This run uses the IHP SG13G2 PDK with a modified .lib file. The gates' delay, capacitance and power values were changed, so the results differ from those of the original IHP SG13G2. The other PDK files (.lef, .gds, wire RC) are unchanged.

### config.mk
export PLATFORM = ihp-sg13g2
export DESIGN_NAME = display_frame_capture
export DESIGN_NICKNAME = d
export VERILOG_FILES = /design/src/rtl/display_frame_capture.sv
export SDC_FILE = /design/constraint.sdc
export NUM_CORES = 1
export LEC_CHECK = 0
export BUFFER_PORTS_ARGS = -buffer_cell sg13g2_buf_2
export CAP_MARGIN = 20
export CORE_ASPECT_RATIO = 1.75
export CORE_MARGIN = 30
export CORE_UTILIZATION = 25
export DETAILED_ROUTE_END_ITERATION = 8
export LIB_FILES = /design/modified/sg13g2_stdcell_typ_1p20V_25C.lib
export SLEW_MARGIN = 20
export SYNTH_ARGS = -nofsm -noshare
export SYNTH_HDL_FRONTEND = slang
export SYNTH_SLANG_ARGS = --single-unit
### constraint.sdc
create_clock -name CLOCK -period 10.4 [get_ports CLOCK]
set_input_delay 2.6 -clock CLOCK [delete_from_list [all_inputs] [get_ports CLOCK]]
set_output_delay 2.6 -clock CLOCK [all_outputs]
set_load 0.1 [all_outputs]
### src/rtl/display_frame_capture.sv
// Capture side of the 74HC595-style LED-matrix stream: rebuilds the shift chain,
// latches rows into an 8-row frame buffer, and flags malformed latches.
// Optional statistics counters are built only when CAPTURE_STATS_EN is defined.
//
// state    | meaning
// S_IDLE   | no bits shifted since the last latch
// S_SHIFT  | bits are accumulating in the shift chain
// S_COMMIT | one cycle: validate the latched row and write it to the frame buffer
module display_frame_capture #(
  parameter int CHAIN_BITS  = 24,
  parameter int SYNC_STAGES = 2
) (
  input  logic                  CLOCK,
  input  logic                  reset,
  input  logic                  SH_CP,
  input  logic                  ST_CP,
  input  logic                  DS,
  input  logic                  OE,
  input  logic [7:0]            KATOT,
  input  logic [2:0]            rd_row,
  output logic [CHAIN_BITS-1:0] rd_data,
  output logic [CHAIN_BITS-1:0] row_data,
  output logic [2:0]            row_idx,
  output logic                  row_valid,
  output logic                  frame_valid,
  output logic                  len_err,
  output logic                  katot_err,
  output logic [15:0]           frame_count,
  output logic [7:0]            err_count
);

  typedef enum logic [1:0] {S_IDLE, S_SHIFT, S_COMMIT} state_t;

  localparam logic [5:0] CHAIN_CNT = 6'(CHAIN_BITS);

  // All five stream inputs share one synchronizer so their alignment is kept.
  logic [SYNC_STAGES-1:0][11:0] sync_q, sync_d;
  logic [11:0]                  in_s;
  logic [1:0]                   hist_q, hist_d;
  logic                         sh_rise, st_rise, ds_s, oe_s;
  logic [7:0]                   katot_s;

  state_t                       state_q, state_d;
  logic [CHAIN_BITS-1:0]        shift_q, shift_d;
  logic [CHAIN_BITS-1:0]        storage_q, storage_d;
  logic [5:0]                   bit_cnt_q, bit_cnt_d;
  logic                         cap_oe_q, cap_oe_d;
  logic [7:0]                   cap_katot_q, cap_katot_d;
  logic [5:0]                   cap_cnt_q, cap_cnt_d;
  logic [7:0]                   rows_seen_q, rows_seen_d;
  logic [7:0][CHAIN_BITS-1:0]   frame_q, frame_d;
  logic [CHAIN_BITS-1:0]        rd_data_q, rd_data_d;
  logic [CHAIN_BITS-1:0]        row_data_q, row_data_d;
  logic [2:0]                   row_idx_q, row_idx_d;
  logic                         row_valid_q, row_valid_d;
  logic                         frame_valid_q, frame_valid_d;
  logic                         len_err_q, len_err_d;
  logic                         katot_err_q, katot_err_d;

  logic [3:0]                   zero_cnt;
  logic [2:0]                   row_w;
  logic                         katot_ok;
  logic [7:0]                   mask_set;

  always_comb begin
    sync_d[0] = {KATOT, OE, DS, ST_CP, SH_CP};
    for (int i = 1; i < SYNC_STAGES; i++) begin
      sync_d[i] = sync_q[i-1];
    end
  end

  assign in_s    = sync_q[SYNC_STAGES-1];
  assign hist_d  = in_s[1:0];
  assign sh_rise = in_s[0] & ~hist_q[0];
  assign st_rise = in_s[1] & ~hist_q[1];
  assign ds_s    = in_s[2];
  assign oe_s    = in_s[3];
  assign katot_s = in_s[11:4];

  always_comb begin
    zero_cnt = '0;
    row_w    = '0;
    for (int i = 0; i < 8; i++) begin
      if (!cap_katot_q[i]) begin
        zero_cnt = zero_cnt + 4'd1;
        row_w    = 3'(i);
      end
    end
  end

  assign katot_ok = (zero_cnt == 4'd1);
  assign mask_set = rows_seen_q | (8'b1 << row_w);

  always_comb begin
    state_d       = state_q;
    shift_d       = shift_q;
    storage_d     = storage_q;
    bit_cnt_d     = bit_cnt_q;
    cap_oe_d      = cap_oe_q;
    cap_katot_d   = cap_katot_q;
    cap_cnt_d     = cap_cnt_q;
    rows_seen_d   = rows_seen_q;
    frame_d       = frame_q;
    row_data_d    = row_data_q;
    row_idx_d     = row_idx_q;
    row_valid_d   = 1'b0;
    frame_valid_d = 1'b0;
    len_err_d     = 1'b0;
    katot_err_d   = 1'b0;
    rd_data_d     = frame_q[rd_row];

    if (sh_rise) begin
      shift_d   = {shift_q[CHAIN_BITS-2:0], ds_s};
      bit_cnt_d = (bit_cnt_q == 6'd63) ? 6'd63 : bit_cnt_q + 6'd1;
    end

    // The latch sees the pre-shift chain, like a real 595 on coincident edges.
    if (st_rise) begin
      storage_d   = shift_q;
      cap_oe_d    = oe_s;
      cap_katot_d = katot_s;
      cap_cnt_d   = bit_cnt_q;
      bit_cnt_d   = sh_rise ? 6'd1 : 6'd0;
    end

    case (state_q)
      S_IDLE: begin
        if (sh_rise) state_d = S_SHIFT;
      end
      S_SHIFT: begin
        state_d = S_SHIFT;
      end
      S_COMMIT: begin
        state_d = (bit_cnt_d != 6'd0) ? S_SHIFT : S_IDLE;
        if (!cap_oe_q) begin
          if (!katot_ok) begin
            katot_err_d = 1'b1;
          end else begin
            frame_d[row_w] = storage_q;
            row_data_d     = storage_q;
            row_idx_d      = row_w;
            row_valid_d    = 1'b1;
            len_err_d      = (cap_cnt_q != CHAIN_CNT);
            if (mask_set == 8'hFF) begin
              frame_valid_d = 1'b1;
              rows_seen_d   = 8'h00;
            end else begin
              rows_seen_d   = mask_set;
            end
          end
        end
      end
      default: state_d = S_IDLE;
    endcase

    if (st_rise) state_d = S_COMMIT;
  end

  always_ff @(posedge CLOCK or posedge reset) begin
    if (reset) begin
      sync_q        <= '0;
      hist_q        <= '0;
      state_q       <= S_IDLE;
      shift_q       <= '0;
      storage_q     <= '0;
      bit_cnt_q     <= '0;
      cap_oe_q      <= 1'b0;
      cap_katot_q   <= '0;
      cap_cnt_q     <= '0;
      rows_seen_q   <= '0;
      frame_q       <= '0;
      rd_data_q     <= '0;
      row_data_q    <= '0;
      row_idx_q     <= '0;
      row_valid_q   <= 1'b0;
      frame_valid_q <= 1'b0;
      len_err_q     <= 1'b0;
      katot_err_q   <= 1'b0;
    end else begin
      sync_q        <= sync_d;
      hist_q        <= hist_d;
      state_q       <= state_d;
      shift_q       <= shift_d;
      storage_q     <= storage_d;
      bit_cnt_q     <= bit_cnt_d;
      cap_oe_q      <= cap_oe_d;
      cap_katot_q   <= cap_katot_d;
      cap_cnt_q     <= cap_cnt_d;
      rows_seen_q   <= rows_seen_d;
      frame_q       <= frame_d;
      rd_data_q     <= rd_data_d;
      row_data_q    <= row_data_d;
      row_idx_q     <= row_idx_d;
      row_valid_q   <= row_valid_d;
      frame_valid_q <= frame_valid_d;
      len_err_q     <= len_err_d;
      katot_err_q   <= katot_err_d;
    end
  end

  assign rd_data     = rd_data_q;
  assign row_data    = row_data_q;
  assign row_idx     = row_idx_q;
  assign row_valid   = row_valid_q;
  assign frame_valid = frame_valid_q;
  assign len_err     = len_err_q;
  assign katot_err   = katot_err_q;

`ifdef CAPTURE_STATS_EN
  logic [15:0] frame_count_q, frame_count_d;
  logic [7:0]  err_count_q, err_count_d;

  // Both error flags in one cycle count as a single event.
  always_comb begin
    frame_count_d = frame_valid_d ? frame_count_q + 16'd1 : frame_count_q;
    err_count_d   = err_count_q;
    if ((len_err_d || katot_err_d) && (err_count_q != 8'hFF)) begin
      err_count_d = err_count_q + 8'd1;
    end
  end

  always_ff @(posedge CLOCK or posedge reset) begin
    if (reset) begin
      frame_count_q <= '0;
      err_count_q   <= '0;
    end else begin
      frame_count_q <= frame_count_d;
      err_count_q   <= err_count_d;
    end
  end

  assign frame_count = frame_count_q;
  assign err_count   = err_count_q;
`else
  assign frame_count = 16'h0000;
  assign err_count   = 8'h00;
`endif

endmodule
### ihp-sg13g2_excerpts/config.mk
# Some lines of ihp-sg13g2/config.mk
# The design's config.mk overrides what is set with ?=.
export DONT_USE_CELLS += \
sg13g2_lgcp_1 \
sg13g2_sighold \
sg13g2_slgcp_1 \
sg13g2_dfrbp_2
export CORE_MARGIN ?= 17.5
export PLACE_DENSITY ?= 0.65
export MIN_ROUTING_LAYER    ?= Metal2
export MAX_ROUTING_LAYER    ?= Metal5
### ihp-sg13g2_excerpts/tech.lef
# Some lines of ihp-sg13g2/lef/sg13g2_tech.lef
LAYER Metal2
  TYPE ROUTING ;
  DIRECTION VERTICAL ;
  PITCH 0.48 ;
  WIDTH 0.20 ;
END Metal2
LAYER Metal3
  TYPE ROUTING ;
  DIRECTION HORIZONTAL ;
  PITCH 0.42 ;
  WIDTH 0.20 ;
END Metal3
LAYER Metal4
  TYPE ROUTING ;
  DIRECTION VERTICAL ;
  PITCH 0.48 ;
  WIDTH 0.20 ;
END Metal4
LAYER Metal5
  TYPE ROUTING ;
  DIRECTION HORIZONTAL ;
  PITCH 0.42 ;
  WIDTH 0.20 ;
END Metal5
# Some lines of ihp-sg13g2/lef/sg13g2_stdcell.lef
SITE CoreSite
  CLASS CORE ;
  SIZE 0.48 BY 3.78 ;
END CoreSite
### ihp-sg13g2_excerpts/setRC.tcl
# Some lines of ihp-sg13g2/setRC.tcl
# Resistance in kohm and capacitance in pF, per um of wire. Final timing uses extracted values instead.
set_layer_rc -layer Metal2 -resistance 2.53519E-03 -capacitance 1.69121E-04
set_layer_rc -layer Metal3 -resistance 1.54329E-03 -capacitance 1.82832E-04
set_layer_rc -layer Metal4 -resistance 6.31424E-04 -capacitance 1.66454E-04
set_layer_rc -layer Metal5 -resistance 6.84051E-04 -capacitance 8.57431E-05
set_wire_rc -signal -resistance 2.07259E-03 -capacitance 1.73072E-04
set_wire_rc -clock -resistance 2.48603E-03 -capacitance 1.44812E-04
### ihp-sg13g2_excerpts/modified/cells.lib
/* modified .lib (not the original values) */
/* An excerpt, not the whole library; the values are the modified ones that the flow read. Cells:
   for some kinds of gate, the type with the most instances after synthesis (run 1). It also covers
   part of the worst setup path after synthesis (run 1). Delay tables are given for some arcs of
   that path, cut to the rows and columns near its slews and loads. Where several tables fit an
   arc's edges, the slowest sets its delay; tables that set no delay on this path are left out.
   Further tables are examples, with their first few index points only. Everything else is left out.
   */
/* /design/modified/sg13g2_stdcell_typ_1p20V_25C.lib (modified) */
library (sg13g2_stdcell_typ_1p20V_25C) {
  delay_model : table_lookup;
  capacitive_load_unit (1,pf);
  leakage_power_unit : "1pW";
  time_unit : "1ns";
  voltage_unit : "1V";
  input_threshold_pct_fall : 50;
  input_threshold_pct_rise : 50;
  nom_voltage : 1.2;
  output_threshold_pct_fall : 50;
  output_threshold_pct_rise : 50;
  slew_lower_threshold_pct_fall : 20;
  slew_lower_threshold_pct_rise : 20;
  slew_upper_threshold_pct_fall : 80;
  slew_upper_threshold_pct_rise : 80;
  power_lut_template (POWER_7x7ds1) {
    variable_1 : input_transition_time;
    variable_2 : total_output_net_capacitance;
  }
  lu_table_template (TIMING_DELAY_7x7ds1) {
    variable_1 : input_net_transition;
    variable_2 : total_output_net_capacitance;
  }
  power_lut_template (passive_POWER_7x1ds1) {
    variable_1 : input_transition_time;
  }
  cell (sg13g2_a21oi_1) {
    area : 9.072;
    cell_leakage_power : 228.954;
    pin (Y) {
      direction : "output";
      function : "!((A1*A2)+B1)";
      timing () {
        related_pin : "A1";
        timing_sense : negative_unate;
        timing_type : combinational;
        cell_rise (TIMING_DELAY_7x7ds1) {
          index_1 ("0.0186, 0.0966, 0.174");
          index_2 ("0.001, 0.0234, 0.039");
          values ( \
            "0.0572304, 0.218018, 0.327858", \
            "0.0886303, 0.257618, 0.367975", \
            "0.105819, 0.290911, 0.402673" \
          );
        }
      }
    }
    pin (A1) {
      direction : "input";
      capacitance : 0.00247141;
    }
    pin (A2) {
      direction : "input";
      capacitance : 0.00250058;
    }
    pin (B1) {
      direction : "input";
      capacitance : 0.0023602;
    }
  }
  cell (sg13g2_and4_1) {
    area : 14.5152;
    cell_leakage_power : 306.856;
    pin (X) {
      direction : "output";
      function : "(A*B*C*D)";
      timing () {
        related_pin : "A";
        timing_sense : positive_unate;
        timing_type : combinational;
        cell_rise (TIMING_DELAY_7x7ds1) {
          index_1 ("0.0186, 0.0966");
          index_2 ("0.001, 0.0234");
          values ( \
            "0.133126, 0.23008", \
            "0.168316, 0.266073" \
          );
        }
      }
    }
    pin (A) {
      direction : "input";
      capacitance : 0.002038;
    }
    pin (B) {
      direction : "input";
      capacitance : 0.00214638;
    }
    pin (C) {
      direction : "input";
      capacitance : 0.00214242;
    }
    pin (D) {
      direction : "input";
      capacitance : 0.00214927;
    }
  }
  cell (sg13g2_buf_1) {
    area : 7.2576;
    cell_leakage_power : 208.499;
    pin (X) {
      direction : "output";
      function : "A";
      timing () {
        related_pin : "A";
        timing_sense : positive_unate;
        timing_type : combinational;
        cell_rise (TIMING_DELAY_7x7ds1) {
          index_1 ("0.0186, 0.0966, 0.174, 0.3294");
          index_2 ("0.001, 0.0234, 0.039, 0.0648, 0.108");
          values ( \
            "0.0432398, 0.100324, 0.138235, 0.200813, 0.305343", \
            "0.0721876, 0.129828, 0.167801, 0.23028, 0.334971", \
            "0.0902956, 0.148578, 0.186478, 0.249063, 0.353613", \
            "0.11563, 0.176352, 0.214182, 0.276483, 0.380911" \
          );
        }
      }
      internal_power () {
        related_pin : "A";
        rise_power (POWER_7x7ds1) {
          index_1 ("0.0186, 0.0966");
          index_2 ("0.001, 0.0234");
          values ( \
            "0.00731446, 0.00783926", \
            "0.0069671, 0.00739726" \
          );
        }
      }
    }
    pin (A) {
      direction : "input";
      capacitance : 0.00230866;
    }
  }
  cell (sg13g2_dfrbpq_1) {
    area : 48.9888;
    cell_leakage_power : 1072.08;
    pin (Q) {
      direction : "output";
      function : "IQ";
      timing () {
        related_pin : "CLK";
        timing_sense : non_unate;
        timing_type : rising_edge;
        cell_rise (TIMING_DELAY_7x7ds1) {
          index_1 ("0.0186, 0.0966, 0.174");
          index_2 ("0.001, 0.0234, 0.039");
          values ( \
            "0.189138, 0.268083, 0.320495", \
            "0.234598, 0.314239, 0.366792", \
            "0.265658, 0.345152, 0.397692" \
          );
        }
      }
    }
    pin (CLK) {
      direction : "input";
      capacitance : 0.00246502;
      internal_power () {
        rise_power (passive_POWER_7x1ds1) {
          index_1 ("0.0186, 0.0966");
          values ( \
            "0.0146922, 0.0141785" \
          );
        }
      }
    }
    pin (D) {
      direction : "input";
      capacitance : 0.00126346;
    }
    pin (RESET_B) {
      direction : "input";
      capacitance : 0.00452713;
    }
    ff (IQ,IQN) {
      clear : "RESET_B'";
      clocked_on : "CLK";
      next_state : "D";
    }
  }
  cell (sg13g2_inv_1) {
    area : 5.4432;
    cell_leakage_power : 139.867;
    pin (Y) {
      direction : "output";
      function : "!(A)";
      timing () {
        related_pin : "A";
        timing_sense : negative_unate;
        timing_type : combinational;
        cell_rise (TIMING_DELAY_7x7ds1) {
          index_1 ("0.0186, 0.0966");
          index_2 ("0.001, 0.0234, 0.039");
          values ( \
            "0.0273511, 0.112913, 0.170422", \
            "0.0529784, 0.169414, 0.229215" \
          );
        }
      }
    }
    pin (A) {
      direction : "input";
      capacitance : 0.00298215;
    }
  }
  cell (sg13g2_mux2_1) {
    area : 18.144;
    cell_leakage_power : 551.799;
    pin (X) {
      direction : "output";
      function : "(!S*A0)+(S*A1)";
      timing () {
        related_pin : "A1";
        timing_sense : positive_unate;
        timing_type : combinational;
        cell_fall (TIMING_DELAY_7x7ds1) {
          index_1 ("0.0186, 0.0966");
          index_2 ("0.001, 0.0234");
          values ( \
            "0.103783, 0.183792", \
            "0.137682, 0.218748" \
          );
        }
      }
      internal_power () {
        related_pin : "S";
        rise_power (POWER_7x7ds1) {
          index_1 ("0.0186, 0.0966");
          index_2 ("0.001, 0.0234");
          values ( \
            "0.0106198, 0.0110651", \
            "0.010513, 0.0109357" \
          );
        }
      }
    }
    pin (A0) {
      direction : "input";
      capacitance : 0.00261372;
    }
    pin (A1) {
      direction : "input";
      capacitance : 0.00271153;
    }
    pin (S) {
      direction : "input";
      capacitance : 0.00474729;
    }
  }
  cell (sg13g2_mux4_1) {
    area : 38.1024;
    pin (X) {
      direction : "output";
      function : "(A0*(!S0*!S1))+(A1*(S0*!S1))+(A2*(!S0*S1))+(A3*(S0*S1))";
      timing () {
        related_pin : "S0";
        timing_sense : negative_unate;
        timing_type : combinational;
        when : "(A2 * !A3 * S1)";
        cell_fall (TIMING_DELAY_7x7ds1) {
          index_1 ("0.0966, 0.174, 0.3294, 0.6408");
          index_2 ("0.001, 0.0234, 0.039");
          values ( \
            "0.250838, 0.337297, 0.380455", \
            "0.277863, 0.364228, 0.406917", \
            "0.317627, 0.403788, 0.446303", \
            "0.377035, 0.463482, 0.505856" \
          );
        }
      }
    }
    pin (A0) {
      direction : "input";
      capacitance : 0.00261546;
    }
    pin (A1) {
      direction : "input";
      capacitance : 0.00259416;
    }
    pin (A2) {
      direction : "input";
      capacitance : 0.00261419;
    }
    pin (A3) {
      direction : "input";
      capacitance : 0.00267224;
    }
    pin (S0) {
      direction : "input";
      capacitance : 0.00775385;
    }
    pin (S1) {
      direction : "input";
      capacitance : 0.00471697;
    }
  }
  cell (sg13g2_nand2_1) {
    area : 7.2576;
    cell_leakage_power : 99.9321;
    pin (Y) {
      direction : "output";
      function : "!(A*B)";
      timing () {
        related_pin : "A";
        timing_sense : negative_unate;
        timing_type : combinational;
        cell_rise (TIMING_DELAY_7x7ds1) {
          index_1 ("0.0186, 0.0966");
          index_2 ("0.001, 0.0234, 0.039");
          values ( \
            "0.0209006, 0.0799115, 0.119688", \
            "0.0402092, 0.119152, 0.160348" \
          );
        }
      }
    }
    pin (A) {
      direction : "input";
      capacitance : 0.00300137;
    }
    pin (B) {
      direction : "input";
      capacitance : 0.00309724;
    }
  }
  cell (sg13g2_nor2_1) {
    area : 7.2576;
    cell_leakage_power : 98.679;
    pin (Y) {
      direction : "output";
      function : "!(A+B)";
      timing () {
        related_pin : "A";
        timing_sense : negative_unate;
        timing_type : combinational;
        cell_rise (TIMING_DELAY_7x7ds1) {
          index_1 ("0.0186, 0.0966, 0.174");
          index_2 ("0.001, 0.0234, 0.039");
          values ( \
            "0.0528544, 0.217875, 0.330997", \
            "0.0826694, 0.25709, 0.370592", \
            "0.0988697, 0.291307, 0.406257" \
          );
        }
      }
    }
    pin (A) {
      direction : "input";
      capacitance : 0.00328393;
    }
    pin (B) {
      direction : "input";
      capacitance : 0.00315258;
    }
  }
  cell (sg13g2_o21ai_1) {
    area : 9.072;
    cell_leakage_power : 170.964;
    pin (Y) {
      direction : "output";
      function : "!((A1+A2)*B1)";
      timing () {
        related_pin : "A1";
        timing_sense : negative_unate;
        timing_type : combinational;
        cell_rise (TIMING_DELAY_7x7ds1) {
          index_1 ("0.0186, 0.0966");
          index_2 ("0.001, 0.0234");
          values ( \
            "0.0574837, 0.192319", \
            "0.0819995, 0.220188" \
          );
        }
      }
    }
    pin (A1) {
      direction : "input";
      capacitance : 0.00380985;
    }
    pin (A2) {
      direction : "input";
      capacitance : 0.00377488;
    }
    pin (B1) {
      direction : "input";
      capacitance : 0.00362688;
    }
  }
  cell (sg13g2_or3_1) {
    area : 12.7008;
    cell_leakage_power : 273.108;
    pin (X) {
      direction : "output";
      function : "(A+B+C)";
      timing () {
        related_pin : "A";
        timing_sense : positive_unate;
        timing_type : combinational;
        cell_rise (TIMING_DELAY_7x7ds1) {
          index_1 ("0.0186, 0.0966, 0.174");
          index_2 ("0.001, 0.0234");
          values ( \
            "0.08586, 0.175822", \
            "0.140238, 0.230724", \
            "0.177208, 0.269147" \
          );
        }
      }
    }
    pin (A) {
      direction : "input";
      capacitance : 0.0020235;
    }
    pin (B) {
      direction : "input";
      capacitance : 0.00197155;
    }
    pin (C) {
      direction : "input";
      capacitance : 0.0018744;
    }
  }
  cell (sg13g2_tielo) {
    area : 7.2576;
    cell_leakage_power : 86.772;
    pin (L_LO) {
      direction : "output";
      function : "0";
    }
  }
  cell (sg13g2_xnor2_1) {
    area : 14.5152;
    cell_leakage_power : 329.156;
    pin (Y) {
      direction : "output";
      function : "!(A^B)";
      timing () {
        related_pin : "A";
        timing_sense : non_unate;
        timing_type : combinational;
        cell_rise (TIMING_DELAY_7x7ds1) {
          index_1 ("0.0186, 0.0966, 0.174");
          index_2 ("0.001, 0.0234");
          values ( \
            "0.083226, 0.285215", \
            "0.125365, 0.334432", \
            "0.151542, 0.376942" \
          );
        }
      }
    }
    pin (A) {
      direction : "input";
      capacitance : 0.0062964;
    }
    pin (B) {
      direction : "input";
      capacitance : 0.00569891;
    }
  }
}
Results with the modified .lib:
Cells and area after synthesis (run 1), for the excerpt's cell types
- instances and area (cell ; count ; area (sq um)):
    dfrbpq_1 ; 352 ; 17244.1
    mux2_1 ; 299 ; 5425.1
    buf_1 ; 75 ; 544.3
    mux4_1 ; 48 ; 1828.9
    inv_1 ; 21 ; 114.3
    nand2_1 ; 20 ; 145.2
    o21ai_1 ; 18 ; 163.3
    nor2_1 ; 11 ; 79.8
    a21oi_1 ; 10 ; 90.7
    and4_1 ; 3 ; 43.5
    xnor2_1 ; 2 ; 29.0
    or3_1 ; 1 ; 12.7
    tielo ; 1 ; 7.3
    types not in the excerpt (17) ; 96 ; 1266.1
    all cells ; 957 ; 26994.3

Cell delays on the worst setup path before layout (run 1)
Ideal clock, no wire load.
- kind: input to register
- arrival at the input port: 2.6000 ns
- arc by arc (cell ; pins ; edges ; slew at the input (ns) ; fanout ; load (pF) ; arc delay (ns)):
    buf_1 ; A to X ; rise to rise ; 0.0000 ; 3 ; 0.0070 ; 0.0516
    buf_1 ; A to X ; rise to rise ; 0.0331 ; 10 ; 0.0786 ; 0.2397
    buf_1 ; A to X ; rise to rise ; 0.2840 ; 10 ; 0.0656 ; 0.2704
    mux4_1 ; S0 to X ; rise to fall ; 0.2390 ; 1 ; 0.0027 ; 0.3009
    mux2_1 ; A1 to X ; fall to fall ; 0.0439 ; 1 ; 0.0013 ; 0.1158
- arrival: 3.5784 ns
- required time: 10.2518 ns
- path slack: 6.6734 ns

Results with the modified .lib:
==> results.tsv, run 1 <==
stage	metric	value	unit
outcome	outcome	completed	
drt	ant_nets	0	
drt	routed-wl-metal4	909	um
synthesis	synth_area	27000	um^2
timing	drv_slew	0	
worst_setup_path	r2r_cells	9	
cells_and_area	num_antenna_cells	0	
floorplanning	io_pins	96	
synthesis	yosys_register_bits	352	
min_path	hp-start	sync_d[19]$_DFF_PP0_	
timing	hold_viol	0	
cts	post-cts-setup-buffers	0	
worst_setup_path	path_cells	buf_2, inv_1, buf_1, buf_1, buf_1, buf_1, buf_1, buf_1, buf_1	
cells_and_area	final_cells	1136	
synthesis	yosysUniqueCellTypes	30	
worst_setup_path	critPathMaxFanout	8	
placed_design	place_area	27600	um^2
cts	postCtsResizedCells	0	
global_routing	grt_pass1_wl	71100	um
timing	fmax	0.243	GHz
floorplanning	dieWidth	308	um
cts	cts_made_buffers	53	
synthesis	syn_inst	957	
worst_setup_path	cp.required	10.43	ns
global_routing	overflow	0	
min_path	whs_path_depth	0	
cts	path_clk_slew	0.02	ns
cells_and_area	final_design_area_no_fill	30200	um^2
drt	wl_metal3	20400	um
floorplanning	core-area	107000	um^2
cells_and_area	nNetsFinal	1151	
worst_setup_path	cp_data_arrival_time	4.15	ns
placed_design	dp_hpwl	36100	um
floorplanning	start_util	0.252	
cells_and_area	drive_gt1_frac	0.113	
drt	wl_per_cell	42.2	um
cts	htreeDepth	3	
worst_setup_path	rr_startpoint	cap_katot_q[2]$_DFFE_PP0P_	
placed_design	dp_cells	1079	
cells_and_area	area_delta_synth_final	12.0	%
flow_run	cap_violations	0	
global_routing	grt_max_degree	9	
cts	holdBufCountCts	0	
worst_setup_path	end_kind	asynchronous set/reset pin	
global_routing	track_usage	0.0413	
timing	relSlewSlack	0.700	
power_and_ir_drop	ir_drop	1390	uV
worst_setup_path	cpMostUsedCell	buf_1	
power_and_ir_drop	powerDensity	140	nW/um^2
cts	clock_sinks	352	
floorplanning	n_tap_cell	0	
synthesis	yosysWarnings	1	
cts	clk_latency	0.25	ns
floorplanning	fp-row-count	114	
timing	drv_fanout	0	
synthesis	avgSynthCellArea	28.2	um^2
timing	worst_pin_slew	0.752	ns
drt	vias	8031	
floorplanning	die_area	153000	um^2
drt	drtPass1Iterations	4	
drt	wl_metal2	26700	um
timing	min_period	4.11	ns
timing	setup_viol	0	
cts	cts.path.max_buffers	3	
synthesis	ys_seq_area_frac	0.639	
cells_and_area	nFillCells	6816	
cts	cts-root-buf	buf_16	
worst_setup_path	crit_slowest_cell	buf_1	
cts	cts_tree	built	
drt	wirelength	48000	um
worst_setup_path	cp-start-kind	primary input	
drt	viasPerCell	7.07	
timing	period_share	0.395	
synthesis	ys.flop_type	dfrbpq_1	
worst_setup_path	critPathKind	primary input to asynchronous set/reset pin	
worst_setup_path	max_stage_delay	0.22	ns
placed_design	place.port_buffers	71	
timing	hold_slack	0.230	ns
floorplanning	die_y	495	um
min_path	hold_class	flip-flop to flip-flop	
drt	drtIter0Drc	428	
power_and_ir_drop	power.static_leakage	7730	nW
placed_design	gp_congestion	0.488	
timing	skew	0.0168	ns
global_routing	grt_pass1_vias	8894	
timing	rsz0062_at_grt	no	
timing	finalSetupTns	0	ns
drt	drc	0	
worst_setup_path	startpoint	reset	
global_routing	grt_antenna_before_repair	1	
-- critical path, delay by kind of cell --
family,cells,cell delay [ns]
buffers and inverters,9,1.54
-- synthesized netlist by cell type (all sizes together) (2+ instances only) --
cell,number,area share
mux4,48,0.068
nor2,11,0.0030
inv,21,0.0042
nor2b,4,0.0013
dfrbpq,352,0.64
nand2,20,0.0054
nor4,4,0.0016
a21oi,10,0.0034
a21o,4,0.0019
nand4,7,0.0028
o21ai,18,0.0060
a221oi,4,0.0022
and4,3,0.0016
nand2b,6,0.0020
and2,3,0.0010
buf,113,0.044
nor3,7,0.0024
nand3,3,0.0010
xnor2,2,0.0011
nand3b,3,0.0014
and3,3,0.0014
mux2,299,0.20
a22oi,9,0.0036
-- path summary, 6_finish.rpt --
| path | to | slack (ns) |
|---|---|---|
| max in group CLOCK | rd_data[23]$_DFF_PP0_ | 6.43 |
| min in group asynchronous | sync_d[13]$_DFF_PP0_ | 2.81 |
| hold / removal | in_s[7]$_DFF_PP0_ | 0.23 |
| setup reg to reg | frame_q[146]$_DFFE_PP0P_ | 7.76 |
| setup / recovery | frame_q[4]$_DFFE_PP0P_ | 6.29 |
| hold reg to reg | in_s[7]$_DFF_PP0_ | 0.23 |
-- where the power goes --
part | switching (W) | internal (W)
Combinational | 0.000112 | 0.0000907
Sequential | 0.0000400 | 0.00257
Clock | 0.000384 | 0.00102
Total | 0.000536 | 0.00368
-- through the flow --
stage | power (W) | setup slack (ns) | util
after CTS | 0.00423 | 6.24 | 0.283
after global routing | 0.00430 | 6.10 | 0.283
final | 0.00422 | 6.29 | 0.283
after floorplan | 0.00283 | 0.301 | -
after detailed placement | 0.00283 | 5.97 | 0.259
after global placement | 0.00282 | 6.02 | 0.259
-- routing by layer --
metal	global-route usage	part of all wire
Metal2	0.107	0.56
Metal3	0.0624	0.43
Metal4	0.000528	0.019
Metal5	0	0
-- state kept, by name, summed over array words and instances (netlist names) --
| signal | flops |
|---|---|
| katot_err | 1 |
| frame_q | 192 |
| row_valid | 1 |
| bit_cnt_q | 6 |
| sync_d | 12 |
| in_s | 12 |
| shift_q | 24 |
| cap_katot_q | 8 |
| cap_oe_q | 1 |
| rd_data | 24 |
| cap_cnt_q | 6 |
| state_q | 2 |
| storage_q | 24 |
| rows_seen_q | 8 |
| len_err | 1 |
| row_data | 24 |
| frame_valid | 1 |
| hist_q | 2 |
| row_idx | 3 |
-- cell families (layout without fill, tap and decap cells) --
kind of cell           Yosys count  in the layout  share of synthesized area
flip-flops                     352            352                      0.639
AO/OA/AOI/OAI                   45             45                     0.0171
buffers and inverters          134            290                     0.0481
XOR/XNOR                         3              3                    0.00161
other                            1             24                   0.000269
multiplexers                   347            347                      0.269
AND/OR/NAND/NOR                 75             75                     0.0254
-- cell type report --
| class | count | area [um^2] | share of cell area |
|---|---|---|---|
| Clock buffer | 57 | 2590 | 0.0855 |
| Inverter | 21 | 114 | 0.00378 |
| Multi-Input combinational cell | 470 | 8440 | 0.279 |
| Sequential cell | 352 | 17200 | 0.570 |
| Tie cell | 24 | 174 | 0.00576 |
| Timing Repair Buffer | 212 | 1670 | 0.0552 |
-- layout by cell type (no fill, tap or decap), types with 2 or more instances in the layout --
| cell type | instances |
|---|---|
| a21oi_1 | 10 |
| and3_1 | 3 |
| inv_1 | 21 |
| xnor2_1 | 2 |
| a22oi_1 | 9 |
| o21ai_1 | 18 |
| nor3_1 | 7 |
| mux4_1 | 48 |
| dfrbpq_1 | 352 |
| nand3_1 | 3 |
| nand4_1 | 7 |
| and4_1 | 3 |
| nand3b_1 | 3 |
| nand2b_1 | 6 |
| nor4_1 | 4 |
| nor2_1 | 11 |
| a21o_1 | 4 |
| and2_1 | 3 |
| buf_16 | 57 |
| nand2_1 | 20 |
| buf_1 | 141 |
| buf_2 | 71 |
| a221oi_1 | 4 |
| nor2b_1 | 4 |
| mux2_1 | 299 |
| tielo | 24 |
Power figures use the tool's default switching activity.
==> run 2, diff against run 1 <==
==> constraint.sdc (replaced) <==
create_clock -name CLOCK -period 3.4 [get_ports CLOCK]
set_input_delay 0.85 -clock CLOCK [delete_from_list [all_inputs] [get_ports CLOCK]]
set_output_delay 0.85 -clock CLOCK [all_outputs]
set_load 0.1 [all_outputs]
Results with the modified .lib:
==> run 2 against run 1 <==
Design area up 0.33%. Register-to-register slack lost 6.8 ns. Combinational power rose to 3.2 times the previous value. Core utilization up 0.093 points. Final cell count up 1.1%. Worst hold slack barely moved. Total power rose to 3.1 times the previous value. Via count rose by 0.41%. Clock skew shrank 0.0093 ns. Wire length increased by 1.4%. Setup slack lost 5.3 ns. Sequential cell count unchanged. Highest routed layer is now Metal5.
==> results.tsv, run 2 (synthesis results as in run 1) <==
stage	metric	value	unit	change
cts	path_clk_slew	0.02	ns	about the same
timing	drv_slew	0		unchanged
drt	routed-wl-metal4	423	um	-53%
power_and_ir_drop	seqPwrFrac	0.618		about the same
cells_and_area	nNetsFinal	1163		+1.0%
placed_design	place.port_buffers	71		unchanged
outcome	outcome	completed		
floorplanning	die_y	495	um	unchanged
power_and_ir_drop	p_int	0.0113	W	+210%
worst_setup_path	cpMostUsedCell	buf_1		
power_and_ir_drop	p_clk_frac	0.333		about the same
timing	rsz0062_at_grt	no		
cells_and_area	final_cell_mix	dfrbpq_1, mux2_1, buf_1		
cells_and_area	nFillCells	6814		-0.029%
timing	drv_fanout	0		unchanged
power_and_ir_drop	switchingPower	0.00165	W	+210%
cts	htreeDepth	3		unchanged
min_path	hold_class	flip-flop to flip-flop		
cts	clk_latency	0.24	ns	about the same
power_and_ir_drop	ir_drop	4580	uV	+230%
worst_setup_path	max_stage_delay	0.56	ns	+0.34 ns
drt	viasPerCell	7.02		-0.64%
timing	hold_slack	0.230	ns	+0.0000300 ns
cts	cts_made_buffers	53		unchanged
worst_setup_path	critPathKind	flip-flop to flip-flop		
placed_design	gp_congestion	0.492		+0.84%
timing	fin_ws	0.966	ns	-5.32 ns
drt	drtIter0Drc	410		-4.2%
global_routing	grt_max_degree	9		unchanged
cells_and_area	register_area	17200	um^2	unchanged
floorplanning	die_area	153000	um^2	unchanged
worst_setup_path	critPathMaxFanout	8		unchanged
global_routing	grt_antenna_before_repair	0		-1
power_and_ir_drop	powerDensity	426	nW/um^2	+200%
worst_setup_path	cp-start-kind	flip-flop		
placed_design	dp_cells	1091		+1.1%
drt	wl_metal2	27400	um	+2.7%
floorplanning	fp-row-count	114		unchanged
cts	cts.path.max_buffers	3		unchanged
timing	setup_viol	0		unchanged
flow_run	cap_violations	0		unchanged
timing	period_share	0.716		
power_and_ir_drop	power.static_leakage	7720	nW	about the same
drt	wl_per_cell	42.4	um	+0.32%
timing	skew	0.00744	ns	-0.00933 ns
power_and_ir_drop	p_sw_frac	0.128		+0.000752
cells_and_area	final_util	0.284		+0.000933
cells_and_area	largest_reg_flops	192		unchanged
cells_and_area	final_cells	1148		+1.1%
timing	fmax	0.411	GHz	
worst_setup_path	cp.required	3.49	ns	-6.94 ns
global_routing	track_usage	0.0421		+0.000771
global_routing	overflow	0		unchanged
floorplanning	io_pins	96		unchanged
worst_setup_path	crit_slowest_cell	nand4_1		
placed_design	pre_cts_ws	0.988	ns	-4.98 ns
floorplanning	core-area	107000	um^2	unchanged
cells_and_area	drive_gt1_frac	0.116		+0.00318
cts	post-cts-setup-buffers	0		unchanged
timing	hold_viol	0		unchanged
drt	drc	0		unchanged
cts	postCtsResizedCells	0		unchanged
global_routing	grt_pass1_vias	9024		+1.5%
cells_and_area	top_register	frame_q		
timing	relSlewSlack	0.738		+0.0375
floorplanning	dieWidth	308	um	unchanged
timing	worst_pin_slew	0.658	ns	-0.0940 ns
worst_setup_path	end_kind	flip-flop		
drt	vias	8064		+0.41%
cts	holdBufCountCts	0		unchanged
global_routing	grt_pass1_wl	72700	um	+2.3%
drt	ant_nets	0		unchanged
cts	clock_sinks	352		unchanged
cts	cts_tree	built		
placed_design	dp_hpwl	37100	um	+2.6%
timing	finalSetupTns	0	ns	unchanged
floorplanning	start_util	0.252		unchanged
cells_and_area	num_antenna_cells	0		unchanged
worst_setup_path	cp_data_arrival_time	2.52	ns	-1.63 ns
timing	min_period	2.43	ns	
floorplanning	n_tap_cell	0		unchanged
cells_and_area	multiInputGateArea	8440	um^2	unchanged
cts	cts-root-buf	buf_16		
drt	wl_metal3	20800	um	+2.1%
worst_setup_path	path_cells	buf_1, and3_1, nand3_1, a221oi_1, buf_1, nand4_1, buf_1, mux2_1		
cells_and_area	mostFrequentLayoutCell	dfrbpq_1		
power_and_ir_drop	combPwrFrac	0.050		+0.002
cells_and_area	area_delta_synth_final	12.4	%	
drt	wirelength	48600	um	+1.4%
drt	drtPass1Iterations	4		unchanged
==> run 2: worst paths after layout <==
check / startpoint / to / slack, ns / cells past startpoint
min in group asynchronous: reset / row_data[5]$_DFFE_PP0P_ / 0.91 / 2
setup reg to reg: cap_katot_q[5]$_DFFE_PP0P_ / row_data[20]$_DFFE_PP0P_ / 0.97 / 8
max in group asynchronous: reset / frame_q[42]$_DFFE_PP0P_ / 1.58 / 6
hold / removal: sync_d[16]$_DFF_PP0_ / in_s[4]$_DFF_PP0_ / 0.23 / 0
setup / recovery: cap_katot_q[5]$_DFFE_PP0P_ / row_data[20]$_DFFE_PP0P_ / 0.97 / 8
hold reg to reg: sync_d[16]$_DFF_PP0_ / in_s[4]$_DFF_PP0_ / 0.23 / 0
==> run 2: cell type report <==
cell class | instances | share of cell area
Sequential cell | 352 | 0.569
Clock buffer | 57 | 0.0852
Timing Repair Buffer | 224 | 0.0581
Inverter | 21 | 0.00395
Tie cell | 24 | 0.00574
Multi-Input combinational cell | 470 | 0.278
==> run 2: worst max-delay path, delay by kind of cell (launching register included) <==
family,cells,cell delay [ns]
buf+inv,3,0.63
compound gates,1,0.33
mux,1,0.20
flops,1,0.28
simple gates,3,0.86
==> run 2: power by group through the flow <==
stage / clock [W] / combinational (W) / sequential, W
2_1_floorplan: 0 / 0.000510 / 0.00802
3_3_place_gp: 0 / 0.000641 / 0.00802
3_5_place_dp: 0 / 0.000645 / 0.00802
4_1_cts: 0.00432 / 0.000647 / 0.00797
5_1_grt: 0.00446 / 0.000695 / 0.00799
6_report: 0.00429 / 0.000642 / 0.00797
==> run 2: layer usage <==
metal,vias to the layer above,track usage,part of all wire
Metal2,3863,0.109,0.56
Metal3,85,0.0638,0.43
Metal5,-,0,0.000021
Metal4,2,0,0.0087
Metal1,4114,-,-
==> run 2: through the flow <==
stage / power (W) / instance area [um^2]
after floorplan: 0.00853 / 27200
after global placement: 0.00866 / 27700
after detailed placement: 0.00867 / 27700
after CTS: 0.0129 / 30300
after global routing: 0.0131 / 30300
final: 0.0129 / 30300
==> run 3, diff against run 2 <==
==> constraint.sdc (replaced) <==
create_clock -name CLOCK -period 2.2 [get_ports CLOCK]
set_input_delay 0.55 -clock CLOCK [delete_from_list [all_inputs] [get_ports CLOCK]]
set_output_delay 0.55 -clock CLOCK [all_outputs]
set_load 0.1 [all_outputs]
Results with the modified .lib:
==> run 3 against run 2 <==
Clock power is 54% higher. Register-to-register slack worse by 0.70 ns. Worst hold slack hardly changed. First-iteration DRC count is 2.7% lower. Final cell count is 1.1% higher. Critical path type unchanged.
==> results.tsv, run 3 (synthesis results as in run 1) <==
stage	metric	value	unit	change
drt	vias	8079		+0.19%
cells_and_area	nFillCells	6774		-0.59%
timing	min_period	1.93	ns	-0.503 ns
placed_design	pre_cts_ws	0.294	ns	-0.694 ns
cts	htreeDepth	3		unchanged
global_routing	grt_max_degree	9		unchanged
drt	drtIter0Drc	399		-2.7%
cells_and_area	drive_gt1_frac	0.140		+0.0237
timing	hold_viol	0		unchanged
worst_setup_path	cp.required	2.26	ns	-1.23 ns
timing	rsz0062_at_grt	no		
global_routing	overflow	0		unchanged
cells_and_area	mostFrequentLayoutCell	dfrbpq_1		
drt	wirelength	47300	um	-2.7%
power_and_ir_drop	ir_drop	7380	uV	+61%
min_path	hold_class	flip-flop to flip-flop		
global_routing	top_usage_layer	Metal2		
worst_setup_path	startpoint	cap_katot_q[3]$_DFFE_PP0P_		
drt	drc	0		unchanged
timing	period_share	0.878		+0.162
cells_and_area	largest_reg_flops	192		unchanged
worst_setup_path	r2r_cells	7		-1
timing	setup_viol	0		unchanged
timing	relSlewSlack	0.857		+0.119
worst_setup_path	end_kind	flip-flop		
worst_setup_path	crit_path_end	rows_seen_q[7]$_DFFE_PP0P_		
timing	drv_slew	0		unchanged
worst_setup_path	rr_startpoint	cap_katot_q[3]$_DFFE_PP0P_		
cts	post-cts-setup-buffers	0		unchanged
floorplanning	start_util	0.252		unchanged
worst_setup_path	cp_data_arrival_time	1.99	ns	-0.53 ns
floorplanning	core-area	107000	um^2	unchanged
cts	holdBufCountCts	0		unchanged
floorplanning	die_y	495	um	unchanged
floorplanning	io_pins	96		unchanged
worst_setup_path	cp-start-kind	flip-flop		
worst_setup_path	rrSetupSlack	0.27	ns	-0.70 ns
cells_and_area	top_register	frame_q		
cts	cts-root-buf	buf_16		
floorplanning	n_tap_cell	0		unchanged
drt	ant_nets	0		unchanged
global_routing	grt_antenna_before_repair	2		+2
flow_run	cap_violations	0		unchanged
cts	cts_tree	built		
timing	fmax	0.518	GHz	+26%
timing	fin_ws	0.269	ns	-0.697 ns
outcome	outcome	completed		
placed_design	place.port_buffers	71		unchanged
cells_and_area	nNetsFinal	1176		+1.1%
power_and_ir_drop	powerDensity	653	nW/um^2	+53%
global_routing	grtUsagemetal3	0.0628		-0.00105
drt	wl_per_cell	40.8	um	-3.8%
worst_setup_path	critPathKind	flip-flop to flip-flop		
cts	cts.path.max_buffers	3		unchanged
timing	finalSetupTns	0	ns	unchanged
cells_and_area	final_cell_mix	dfrbpq_1, mux2_1, buf_1		
worst_setup_path	critPathMaxFanout	8		unchanged
global_routing	grt_pass1_wl	70700	um	-2.7%
cts	clock_sinks	352		unchanged
cells_and_area	area_delta_synth_final	13.0	%	
cts	postCtsResizedCells	0		unchanged
floorplanning	fp-row-count	114		unchanged
placed_design	gp_congestion	0.493		+0.28%
drt	drtPass1Iterations	5		+1
timing	drv_fanout	0		unchanged
worst_setup_path	r2r_end	rows_seen_q[7]$_DFFE_PP0P_		
floorplanning	die_area	153000	um^2	unchanged
placed_design	dp_hpwl	35900	um	-3.2%
timing	skew	0.00632	ns	-0.00112 ns
floorplanning	dieWidth	308	um	unchanged
drt	viasPerCell	6.96		-0.94%
power_and_ir_drop	power.static_leakage	7720	nW	about the same
global_routing	grt_pass1_vias	8966		-0.64%
global_routing	grtUsagemetal2	0.104		-0.00508
cells_and_area	num_antenna_cells	0		unchanged
cts	path_clk_slew	0.02	ns	about the same
timing	worst_pin_slew	0.359	ns	-0.299 ns
global_routing	use_metal4	0.000972		+0.000972
cts	clk_latency	0.24	ns	about the same
global_routing	track_usage	0.0409		-0.00121
cts	cts_made_buffers	53		unchanged
## run 3: cell count changes in the layout (fill, tap and decap cells not counted), sizes merged
cell,delta
buf,+13
## run 3: how the worst min path moves through the flow
stage                          from                 to  slack, ns  depth (start not counted)
3_5_place_dp   sync_d[21]$_DFF_PP0_  in_s[9]$_DFF_PP0_       0.22                          0
6_report       sync_d[16]$_DFF_PP0_  in_s[4]$_DFF_PP0_       0.23                          0
4_1_cts        sync_d[21]$_DFF_PP0_  in_s[9]$_DFF_PP0_       0.23                          0
5_1_grt        sync_d[16]$_DFF_PP0_  in_s[4]$_DFF_PP0_       0.24                          0
2_1_floorplan  sync_d[12]$_DFF_PP0_  in_s[0]$_DFF_PP0_       0.22                          0
3_3_place_gp   sync_d[14]$_DFF_PP0_  in_s[2]$_DFF_PP0_       0.22                          0
## run 3: metal layers
metal,routed length (um),share of wire
Metal2,26000,0.55
Metal4,837,0.018
Metal5,18,0.00038
Metal3,20500,0.43
## run 3: critical path: stages, from the launching register on
cell and delay, ns:
dfrbpq_1 0.22, buf_1 0.16, xnor2_1 0.22, xnor2_1 0.29, o21ai_1 0.23, and4_1 0.35
buf_1 0.17, a22oi_1 0.11
## run 3: report_power, final
part	switching, W	internal [W]
Sequential	0.000173	0.0121
Clock	0.00179	0.00482
Combinational	0.000558	0.000438
Total	0.00252	0.0174
## run 3: cell type report
type,count,area (um^2),area share
inverter,21,127,0.00416
sequential,352,17200,0.565
multi-input combinational,470,8440,0.277
timing repair buffer,237,1930,0.0633
clock buffer,57,2590,0.0848
tie,24,174,0.00571
## run 3: through the flow
stage          area, um^2  utilization  hold WS, ns  total power [W]  instances
6_report            30500        0.285        0.230           0.0199       1161
3_3_place_gp        27900        0.261        0.224           0.0134       1104
2_1_floorplan       27200            -        0.223           0.0131        980
4_1_cts             30500        0.285        0.232           0.0200       1161
5_1_grt             30500        0.285        0.235           0.0203       1161
3_5_place_dp        27900        0.261        0.224           0.0134       1104
